[config.mk]
export PLATFORM = asap7
export DESIGN_NAME = mmu_table_mem_responder_flat
export DESIGN_NICKNAME = d
export VERILOG_FILES = /design/src/rtl/mmu_pkg.sv /design/src/rtl/mmu_table_mem_responder_if.sv /design/src/rtl/mmu_req_fifo.sv /design/src/rtl/mmu_table_mem_responder.sv /design/src/flat_wrapper.sv
export SDC_FILE = /design/constraint.sdc
export NUM_CORES = 1
export LEC_CHECK = 0
export BUFFER_PORTS_ARGS = -buffer_cell BUFx2_ASAP7_75t_R
export CAP_MARGIN = 20
export CORE_MARGIN = 3
export CORE_UTILIZATION = 55
export CORNER = WC
export CTS_CLUSTER_SIZE = 25
export DETAILED_ROUTE_END_ITERATION = 12
export PLACE_DENSITY = 0.9
export SETUP_SLACK_MARGIN = 15.0
export SKIP_LAST_GASP = 1
export SYNTH_ARGS = -nofsm -noshare
export SYNTH_HDL_FRONTEND = slang
export SYNTH_HIERARCHICAL = 1
export SYNTH_MINIMUM_KEEP_SIZE = 0
export SYNTH_SLANG_ARGS = --single-unit
[constraint.sdc]
# times in ps, capacitances in fF
create_clock -name iCLOCK -period 1035 [get_ports iCLOCK]
set_clock_uncertainty 20 [all_clocks]
set_input_delay 103.5 -clock iCLOCK [delete_from_list [all_inputs] [get_ports iCLOCK]]
set_output_delay 103.5 -clock iCLOCK [all_outputs]
set_load 1 [all_outputs]
[src/rtl/mmu_pkg.sv]
// rtl/mmu_pkg.sv - shared encodings for the MMU table-walk memory responder
package mmu_pkg;

  typedef enum logic [1:0] {
    PL_RESP_STT_IDLE  = 2'h0,
    PL_RESP_STT_ISSUE = 2'h1,
    PL_RESP_STT_WAIT  = 2'h2,
    PL_RESP_STT_DRAIN = 2'h3
  } resp_state_t;

  localparam logic [31:0] PL_ALIGN8_MASK = 32'hFFFF_FFF8;

  function automatic logic [31:0] align8(input logic [31:0] addr);
    return addr & PL_ALIGN8_MASK;
  endfunction

endpackage

[src/rtl/mmu_table_mem_responder_if.sv]
// rtl/mmu_table_mem_responder_if.sv - requester and memory-bus signals of the responder
interface mmu_table_mem_responder_if;

  logic        iREQ_VALID;
  logic        oREQ_LOCK;
  logic [31:0] iREQ_ADDR;
  logic        oRD_VALID;
  logic [63:0] oRD_DATA;
  logic        oBUS_REQ;
  logic        iBUS_BUSY;
  logic [31:0] oBUS_ADDR;
  logic        iBUS_VALID;
  logic [63:0] iBUS_DATA;

  modport slave (
    input  iREQ_VALID, iREQ_ADDR, iBUS_BUSY, iBUS_VALID, iBUS_DATA,
    output oREQ_LOCK, oRD_VALID, oRD_DATA, oBUS_REQ, oBUS_ADDR
  );

  modport master (
    output iREQ_VALID, iREQ_ADDR, iBUS_BUSY, iBUS_VALID, iBUS_DATA,
    input  oREQ_LOCK, oRD_VALID, oRD_DATA, oBUS_REQ, oBUS_ADDR
  );

endinterface

[src/rtl/mmu_req_fifo.sv]
// rtl/mmu_req_fifo.sv - P_DEPTH x 32 request queue with push/pop/flush
module mmu_req_fifo #(
  parameter  int P_DEPTH = 2,
  localparam int PW      = $clog2(P_DEPTH),
  localparam int CW      = PW + 1
) (
  input  logic          iCLOCK,
  input  logic          inRESET,
  input  logic          iFLUSH,
  input  logic          iPUSH,
  input  logic          iPOP,
  input  logic [31:0]   iDATA,
  output logic [31:0]   oDATA,
  output logic [CW-1:0] oCOUNT,
  output logic          oEMPTY
);

  logic [31:0]   mem [P_DEPTH];
  logic [PW-1:0] wr_ptr;
  logic [PW-1:0] rd_ptr;
  logic [CW-1:0] count;
  logic          full;
  logic          do_push;
  logic          do_pop;

  assign full    = (count == CW'(P_DEPTH));
  assign oEMPTY  = (count == '0);
  assign oCOUNT  = count;
  assign oDATA   = mem[rd_ptr];
  assign do_push = iPUSH && !full && !iFLUSH;
  assign do_pop  = iPOP && !oEMPTY && !iFLUSH;

  always_ff @(posedge iCLOCK) begin
    if (do_push) begin
      mem[wr_ptr] <= iDATA;
    end
  end

  // Pointers wrap naturally because P_DEPTH is a power of two.
  always_ff @(posedge iCLOCK or negedge inRESET) begin
    if (!inRESET) begin
      wr_ptr <= '0;
      rd_ptr <= '0;
      count  <= '0;
    end else if (iFLUSH) begin
      wr_ptr <= '0;
      rd_ptr <= '0;
      count  <= '0;
    end else begin
      if (do_push) wr_ptr <= wr_ptr + PW'(1);
      if (do_pop)  rd_ptr <= rd_ptr + PW'(1);
      case ({do_push, do_pop})
        2'b10:   count <= count + CW'(1);
        2'b01:   count <= count - CW'(1);
        default: count <= count;
      endcase
    end
  end

endmodule

[src/rtl/mmu_table_mem_responder.sv]
// rtl/mmu_table_mem_responder.sv - queues MMU table reads and serves them one at a time on the memory bus
module mmu_table_mem_responder
  import mmu_pkg::*;
#(
  parameter int P_DEPTH = 2
) (
  input logic                        iCLOCK,
  input logic                        inRESET,
  input logic                        iRESET_SYNC,
  mmu_table_mem_responder_if.slave   bus
);

  localparam int CW = $clog2(P_DEPTH) + 1;

  resp_state_t   state;
  resp_state_t   state_nxt;
  logic [31:0]   b_issue_addr;
  logic          b_rd_valid;
  logic [63:0]   b_rd_data;
  logic [31:0]   q_head;
  logic [CW-1:0] q_count;
  logic          q_empty;
  logic          lock;
  logic          push;
  logic          pop;
  logic          resp_hit;

  assign lock     = (q_count == CW'(P_DEPTH)) || (state == PL_RESP_STT_DRAIN);
  assign push     = bus.iREQ_VALID && !lock;
  assign pop      = (state == PL_RESP_STT_IDLE) && !q_empty && !iRESET_SYNC;
  assign resp_hit = (state == PL_RESP_STT_WAIT) && bus.iBUS_VALID;

  mmu_req_fifo #(.P_DEPTH(P_DEPTH)) u_fifo (
    .iCLOCK  (iCLOCK),
    .inRESET (inRESET),
    .iFLUSH  (iRESET_SYNC),
    .iPUSH   (push),
    .iPOP    (pop),
    .iDATA   (bus.iREQ_ADDR),
    .oDATA   (q_head),
    .oCOUNT  (q_count),
    .oEMPTY  (q_empty)
  );

  always_comb begin
    state_nxt = state;
    if (iRESET_SYNC) begin
      // A flush that lands while the bus still owes a beat must swallow it.
      if ((state == PL_RESP_STT_WAIT && !bus.iBUS_VALID) ||
          (state == PL_RESP_STT_ISSUE && !bus.iBUS_BUSY)) begin
        state_nxt = PL_RESP_STT_DRAIN;
      end else begin
        state_nxt = PL_RESP_STT_IDLE;
      end
    end else begin
      case (state)
        PL_RESP_STT_IDLE:  if (!q_empty)         state_nxt = PL_RESP_STT_ISSUE;
        PL_RESP_STT_ISSUE: if (!bus.iBUS_BUSY)   state_nxt = PL_RESP_STT_WAIT;
        PL_RESP_STT_WAIT:  if (bus.iBUS_VALID)   state_nxt = PL_RESP_STT_IDLE;
        PL_RESP_STT_DRAIN: if (bus.iBUS_VALID)   state_nxt = PL_RESP_STT_IDLE;
        default:                                 state_nxt = PL_RESP_STT_IDLE;
      endcase
    end
  end

  always_ff @(posedge iCLOCK or negedge inRESET) begin
    if (!inRESET) begin
      state        <= PL_RESP_STT_IDLE;
      b_issue_addr <= 32'h0;
      b_rd_valid   <= 1'b0;
      b_rd_data    <= 64'h0;
    end else begin
      state      <= state_nxt;
      b_rd_valid <= resp_hit && !iRESET_SYNC;
      if (pop) begin
        b_issue_addr <= align8(q_head);
      end
      if (resp_hit && !iRESET_SYNC) begin
        b_rd_data <= bus.iBUS_DATA;
      end
    end
  end

  assign bus.oREQ_LOCK = lock;
  assign bus.oRD_VALID = b_rd_valid;
  assign bus.oRD_DATA  = b_rd_data;
  assign bus.oBUS_REQ  = (state == PL_RESP_STT_ISSUE);
  assign bus.oBUS_ADDR = b_issue_addr;

endmodule

[src/flat_wrapper.sv]
// flat-port wrapper written by rule: the top's interface ports become plain ports
module mmu_table_mem_responder_flat import mmu_pkg::*;
#(
  parameter int P_DEPTH = 2
)
  (iCLOCK, inRESET, iRESET_SYNC, bus_iREQ_VALID, bus_iREQ_ADDR, bus_iBUS_BUSY, bus_iBUS_VALID, bus_iBUS_DATA, bus_oREQ_LOCK, bus_oRD_VALID, bus_oRD_DATA, bus_oBUS_REQ, bus_oBUS_ADDR);
  mmu_table_mem_responder_if bus_i ();
  input logic iCLOCK;
  input logic inRESET;
  input logic iRESET_SYNC;
  input wire logic [$bits(bus_i.iREQ_VALID)-1:0] bus_iREQ_VALID;
  input wire logic [$bits(bus_i.iREQ_ADDR)-1:0] bus_iREQ_ADDR;
  input wire logic [$bits(bus_i.iBUS_BUSY)-1:0] bus_iBUS_BUSY;
  input wire logic [$bits(bus_i.iBUS_VALID)-1:0] bus_iBUS_VALID;
  input wire logic [$bits(bus_i.iBUS_DATA)-1:0] bus_iBUS_DATA;
  output wire logic [$bits(bus_i.oREQ_LOCK)-1:0] bus_oREQ_LOCK;
  output wire logic [$bits(bus_i.oRD_VALID)-1:0] bus_oRD_VALID;
  output wire logic [$bits(bus_i.oRD_DATA)-1:0] bus_oRD_DATA;
  output wire logic [$bits(bus_i.oBUS_REQ)-1:0] bus_oBUS_REQ;
  output wire logic [$bits(bus_i.oBUS_ADDR)-1:0] bus_oBUS_ADDR;
  assign bus_i.iREQ_VALID = bus_iREQ_VALID;
  assign bus_i.iREQ_ADDR = bus_iREQ_ADDR;
  assign bus_i.iBUS_BUSY = bus_iBUS_BUSY;
  assign bus_i.iBUS_VALID = bus_iBUS_VALID;
  assign bus_i.iBUS_DATA = bus_iBUS_DATA;
  assign bus_oREQ_LOCK = bus_i.oREQ_LOCK;
  assign bus_oRD_VALID = bus_i.oRD_VALID;
  assign bus_oRD_DATA = bus_i.oRD_DATA;
  assign bus_oBUS_REQ = bus_i.oBUS_REQ;
  assign bus_oBUS_ADDR = bus_i.oBUS_ADDR;
  mmu_table_mem_responder #(.P_DEPTH(P_DEPTH)) u_core (.iCLOCK(iCLOCK), .inRESET(inRESET), .iRESET_SYNC(iRESET_SYNC), .bus(bus_i));
endmodule
==> results of run 1 <==
-- stage by stage --
step	cells	area, um^2	worst slack, ps	hold slack (ps)
floorplan	896	112	509	55.3
global placement	1128	123	357	76.2
detailed placement	1128	123	347	77.2
CTS	1162	129	342	4.27
global route	1164	130	303	0.570
finish	1164	130	335	8.45
-- repair_timing --
action                    in CTS  in global routing
hold endpoints to repair       2                  2
gates resized for setup        0                  0
hold buffers                   2                  2
-- registers in the layout, summed over array words and instances (netlist names) --
name / cells
u_core/state: 2
u_core/u_fifo/mem: 58
u_core/bus.oBUS_ADDR: 29
u_core/bus.oRD_DATA: 64
u_core/u_fifo/oCOUNT: 2
u_core/bus.oRD_VALID: 1
u_core/u_fifo/rd_ptr: 1
u_core/u_fifo/wr_ptr: 1
-- metal layers --
layer	vias up	GRT usage, %	part of all wire (%)
M3	639	14.1	43
M2	4218	16.0	34
M4	114	5.31	16
M5	0	3.59	6.4
M1	3039	-	-
M6	0	0	0
M7	-	0	0
-- power groups by stage --
stage	registers [uW]	clock network, uW	logic [uW]
6_report	263	144	250
5_1_grt	266	149	266
4_1_cts	263	144	252
3_5_place_dp	267	0	250
3_3_place_gp	265	0	247
2_1_floorplan	263	0	191
-- worst register-to-register path, stage delays in order, from the launching register on --
cell and delay [ps]:
DFFASRHQNx1 160, INVx1 55, AO22x1 57, NOR2x1 45, OA211x2 122, BUFx2 129, AND3x1 62, AO21x2 27
-- area by class of cell --
type / count / area [um^2]
tap: 102 / 2.97
timing repair buffer: 209 / 15.3
clock buffer: 22 / 5.00
sequential: 158 / 54.8
tie: 103 / 4.51
fill: 992 / 63.1
inverter: 167 / 7.41
multi-input combinational: 393 / 38.1
clock inverter: 10 / 1.44
-- path summary, 6_finish.rpt --
kind / from / endpoint / slack, ps / cells after the start
min reg2reg: u_core/u_fifo/mem[1][31]$_DFFE_PP_ / u_core/u_fifo/mem[1][31]$_DFFE_PP_ / 78 / 2
max reg2reg: u_core/state[0]$_DFFE_PN0P_ / u_core/u_fifo/mem[0][22]$_DFFE_PP_ / 335 / 7
min in group asynchronous: inRESET / u_core/bus.oRD_DATA[42]$_DFFE_PN0P_ / 11 / 1
max: u_core/state[0]$_DFFE_PN0P_ / u_core/u_fifo/mem[0][22]$_DFFE_PP_ / 335 / 7
max in group asynchronous: inRESET / u_core/bus.oRD_DATA[9]$_DFFE_PN0P_ / 751 / 2
min: bus_iREQ_ADDR[8] / u_core/u_fifo/mem[0][8]$_DFFE_PP_ / 8 / 3
-- layout by cell type (no fill, tap or decap) --
| cell type | n |
|---|---|
| CKINVDCx6p67 | 1 |
| BUFx4 | 2 |
| NAND2x2 | 2 |
| OA21x2 | 31 |
| INVx3 | 4 |
| OA211x2 | 4 |
| NOR2x1 | 3 |
| DFFHQNx1 | 58 |
| NAND2x1 | 33 |
| TIELOx1 | 3 |
| TIEHIx1 | 100 |
| AND2x2 | 6 |
| INVx1 | 161 |
| AND4x1 | 1 |
| INVx2 | 5 |
| BUFx24 | 3 |
| XNOR2x2 | 1 |
| BUFx2 | 206 |
| INVx5 | 2 |
| AND5x1 | 63 |
| CKINVDCx5p33 | 1 |
| BUFx3 | 2 |
| OR2x2 | 1 |
| BUFx4f | 1 |
| OR5x1 | 1 |
| AO21x1 | 97 |
| OR4x1 | 1 |
| INVx6 | 3 |
| AND3x1 | 88 |
| AO22x1 | 1 |
| AO21x2 | 55 |
| AO221x1 | 1 |
| DFFASRHQNx1 | 100 |
| XOR2x2 | 2 |
| BUFx10 | 17 |
| OR3x1 | 2 |
==> out/metrics.cfg, run 1 <==
[status]
status = completed

[worst_setup_path]
end_kind = flip-flop
cpMaxStageDelayCell = DFFASRHQNx1
cp_cell_sequence = INVx1 > AO22x1 > NOR2x1 > OA211x2 > BUFx2 > AND3x1 > AO21x2
cp_num_buf_inv = 2
critPathLaunchType = flip-flop
critPathArrivalTime_ps = 783
cp_top_family = compound AO/OA/AOI/OAI gates
critPathKind = reg2reg
required_ps = 1118
cp_max_fo = 32
slowest_delay_ps = 160

[power]
combPwrFrac_pct = 38.1
intPower_uw = 447
p_per_area_mw_per_mm2 = 5070
switching_share_pct = 31.7
clockPowerShare_pct = 21.9
power.total_uw = 657
peakVddDrop_mv = 1.79
p_seq_share_pct = 40.0
switchingPower_uw = 208
power.leakage_uw = 1.31

[yosys]
ys_warn_count = 34
syn_area_per_cell_um2 = 0.136
netlist_area_um2 = 108
syn_inst = 796

[cts]
ctsRootBufferMaster = BUFx4
numClockSinks = 158
cts_max_level = 4
cts_tree = built
cts.path.max_buffers = 2
clk_latency_ps = 126
clk_pin_slew_ps = 25
post-cts-setup-buffers = 0
numCtsBuffers = 17

[layout]
diodes = 0
final_nets = 1151
area_growth_pct = 20.0
layout-drive-gt1-share_pct = 32.9
fin_util_pct = 67.3

[min_path]
hold_class = in2reg

[route]
vias = 8010
wire_per_inst_um = 2.28
drtIter0Drc = 346
drc_errors = 0
wl_m3_um = 1160
first_pass_iters = 4
drt-m2-wl_um = 904
wl_m4_um = 426
ant_nets = 0
drt-vias-per-instance = 6.88
totalWireLength_um = 2660

[sta]
worstMarginPinSlew_ps = 271
slew_headroom_pct = 15.2
max_freq_ghz = 1.43
final_hold_viol_count = 0
setup_viol = 0
fin_tns_setup_ps = 0
final_max_slew_viol_count = 0
grt_setup_unrepaired = false
period_needed_ps = 700
period_share_pct = 67.7

[floorplanning]
core_area_um2 = 193
initial_core_util_pct = 56.1
die_height_um = 20.0
dieArea_um2 = 400
row_count = 51
ioPinCount = 201
die_w_um = 20.0

[run]
drv_cap = 0

[grt]
grt_pass1_vias = 7319
grt_overflow_total = 0
grt_max_degree = 73
grtUsageTotal_pct = 7.86
grt_first_pass_wirelength_um = 4040

[place]
place_hpwl_um = 1930
gp_congestion = 0.523
io_buffers = 194

Note: power is estimated with default switching activity, not from simulation.
==> run 2: changes to the inputs <==
--- a/config.mk
+++ b/config.mk
@@ -8,11 +8,11 @@
 export BUFFER_PORTS_ARGS = -buffer_cell BUFx2_ASAP7_75t_R
 export CAP_MARGIN = 20
 export CORE_MARGIN = 3
-export CORE_UTILIZATION = 55
+export CORE_UTILIZATION = 50
 export CORNER = WC
 export CTS_CLUSTER_SIZE = 25
 export DETAILED_ROUTE_END_ITERATION = 12
-export PLACE_DENSITY = 0.9
+export PLACE_DENSITY = 0.87
 export SETUP_SLACK_MARGIN = 15.0
 export SKIP_LAST_GASP = 1
 export SYNTH_ARGS = -nofsm -noshare
==> constraint.sdc (replaced) <==
# times in ps, capacitances in fF
create_clock -name iCLOCK -period 620 [get_ports iCLOCK]
set_clock_uncertainty 20 [all_clocks]
set_input_delay 62 -clock iCLOCK [delete_from_list [all_inputs] [get_ports iCLOCK]]
set_output_delay 62 -clock iCLOCK [all_outputs]
set_load 1 [all_outputs]
==> out/metrics.cfg, run 2 (synthesized netlist as in run 1, its figures left out) <==
[status]
status = completed

[floorplanning]
row_count = 53  ; +3.9%
ioPinCount = 201  ; unchanged
die_height_um = 20.7  ; +3.4%
initial_core_util_pct = 51.6  ; -4.5 points
die_w_um = 20.7  ; +3.4%
dieArea_um2 = 428  ; +7.0%
core_area_um2 = 209  ; +8.7%

[grt]
grt_overflow_total = 0  ; unchanged
grt_max_degree = 66  ; -9.6%
grt_first_pass_wirelength_um = 4330  ; +7.4%
grtUsageTotal_pct = 7.92  ; +0.063 points
grt_pass1_vias = 7858  ; +7.4%

[worst_setup_path]
rr_worst_depth = 8  ; +1
cp_max_fo = 30  ; -6.3%
critPathLaunchType = flip-flop
cp_cell_sequence = INVx3 > INVx1 > AO22x1 > NOR2x1 > OA211x2 > BUFx2 > AND3x1 > AO21x2
critPathArrivalTime_ps = 650  ; -133 ps
reg2reg_setup_slack_ps = 50  ; -285 ps
required_ps = 699  ; -418 ps
slowest_delay_ps = 124  ; -37 ps
cpMaxStageDelayCell = DFFASRHQNx1
r2r_start = u_core/u_fifo/oCOUNT[0]$_DFFE_PN0P_
critPathKind = reg2reg
end_kind = flip-flop
r2r_end = u_core/u_fifo/mem[0][23]$_DFFE_PP_

[route]
drt-vias-per-instance = 6.67  ; -3.1%
vias = 8909  ; +11%
wire_per_inst_um = 2.25  ; -1.3%
ant_nets = 0  ; unchanged
totalWireLength_um = 3010  ; +13%
first_pass_iters = 4  ; unchanged
drc_errors = 0  ; unchanged
drtIter0Drc = 331  ; -4.3%

[sta]
worstMarginPinSlew_ps = 230  ; -41.4 ps
slew_headroom_pct = 28.1  ; +13 points
max_freq_ghz = 1.75  ; +23%
hold_slack_ps = 2.01  ; -6.44 ps
period_share_pct = 92.0  ; +24 points
grt_setup_unrepaired = false
final_hold_viol_count = 0  ; unchanged
setup_viol = 0  ; unchanged
period_needed_ps = 570  ; -130 ps
fin_tns_setup_ps = 0  ; unchanged
final_max_slew_viol_count = 0  ; unchanged

[cts]
cts_tree = built
clk_latency_ps = 128  ; about the same
numCtsBuffers = 17  ; unchanged
clk_pin_slew_ps = 24  ; about the same
cts.path.max_buffers = 2  ; unchanged
ctsRootBufferMaster = BUFx4
numClockSinks = 158  ; unchanged
post-cts-setup-buffers = 0  ; unchanged
cts_max_level = 4  ; unchanged

[place]
gp_congestion = 0.535  ; +2.3%
io_buffers = 194  ; unchanged
place_hpwl_um = 1970  ; +2.0%

[layout]
fin_util_pct = 68.1  ; +0.88 points
area_growth_pct = 32.2
final_common_cell = BUFx2
nFillCells = 878  ; -11%
final_nets = 1319  ; +15%
layout-drive-gt1-share_pct = 42.0  ; +9.2 points
layout_common_cells = BUFx2, INVx1, DFFASRHQNx1, TIEHIx1, AO21x1
largest_reg_flops = 64  ; unchanged
diodes = 0  ; unchanged

[power]
power.leakage_uw = 1.50  ; +14%
peakVddDrop_mv = 2.76  ; +54%
p_per_area_mw_per_mm2 = 7990  ; +58%

[run]
drv_cap = 0  ; unchanged

[min_path]
hold_class = in2async

[run 2: cell count changes in the layout (fill, tap and decap cells not counted), sizes merged]
cell and change:
BUF +173, INV -4, CKINVDC -1
[run 2: layer usage]
layer | GRT usage (%) | wire, um
M5 | 2.81 | 148
M6 | 0 | 0
M4 | 4.97 | 486
M7 | 0 | 0
M3 | 14.9 | 1370
M2 | 16.3 | 1010
[run 2: worst max-delay path by stage]
stage	startpoint	to	slack (ps)
floorplan	u_core/state[1]$_DFFE_PN0P_	u_core/u_fifo/mem[0][20]$_DFFE_PP_	94
global placement	u_core/u_fifo/oCOUNT[0]$_DFFE_PN0P_	u_core/u_fifo/mem[0][29]$_DFFE_PP_	83
detailed placement	u_core/u_fifo/oCOUNT[0]$_DFFE_PN0P_	u_core/u_fifo/mem[1][31]$_DFFE_PP_	72
CTS	u_core/u_fifo/oCOUNT[0]$_DFFE_PN0P_	u_core/u_fifo/mem[0][23]$_DFFE_PP_	66
global route	u_core/u_fifo/oCOUNT[0]$_DFFE_PN0P_	u_core/u_fifo/mem[0][4]$_DFFE_PP_	34
finish	u_core/u_fifo/oCOUNT[0]$_DFFE_PN0P_	u_core/u_fifo/mem[0][23]$_DFFE_PP_	50
[run 2: what timing repair did]
item	4_1_cts	5_1_grt
setup endpoints to repair	0	0
hold endpoints to repair	184	36
hold buffers	130	36
[run 2: area by class of cell]
cell class                 count  area [um^2]  share of cell area [%]
sequential                   158         54.8                    38.4
multi-input combinational    393         38.1                    26.7
timing repair buffer         377         28.0                    19.6
inverter                     167         7.41                    5.19
clock buffer                  27         6.04                    4.23
tie                          103         4.51                    3.16
tap                          106         3.09                    2.17
clock inverter                 5        0.758                   0.531
[run 2: where the power goes]
group | switching [uW] | internal [uW] | leakage [uW] | total (uW)
Combinational | 220 | 221 | 0.966 | 442
Sequential | 41.1 | 396 | 0.393 | 438
Clock | 94.3 | 166 | 0.136 | 260
Total | 356 | 783 | 1.50 | 1140
[run 2: critical path, delay by kind of cell (launching register included)]
kind / cells / cell delay (ps)
AO/OA/AOI/OAI: 3 / 145
buffers and inverters: 3 / 143
flip-flops: 1 / 124
AND/OR/NAND/NOR: 2 / 104
[run 2: metrics by stage]
stage                     worst slack [ps]  cells  total power (uW)  cell area, um^2
after detailed placement              71.6   1138               866              124
after global placement                83.0   1138               859              124
final                                 49.7   1336              1140              143
after global routing                  34.4   1336              1180              143
after CTS                             66.4   1300              1140              140
after floorplan                       94.4    896               757              112
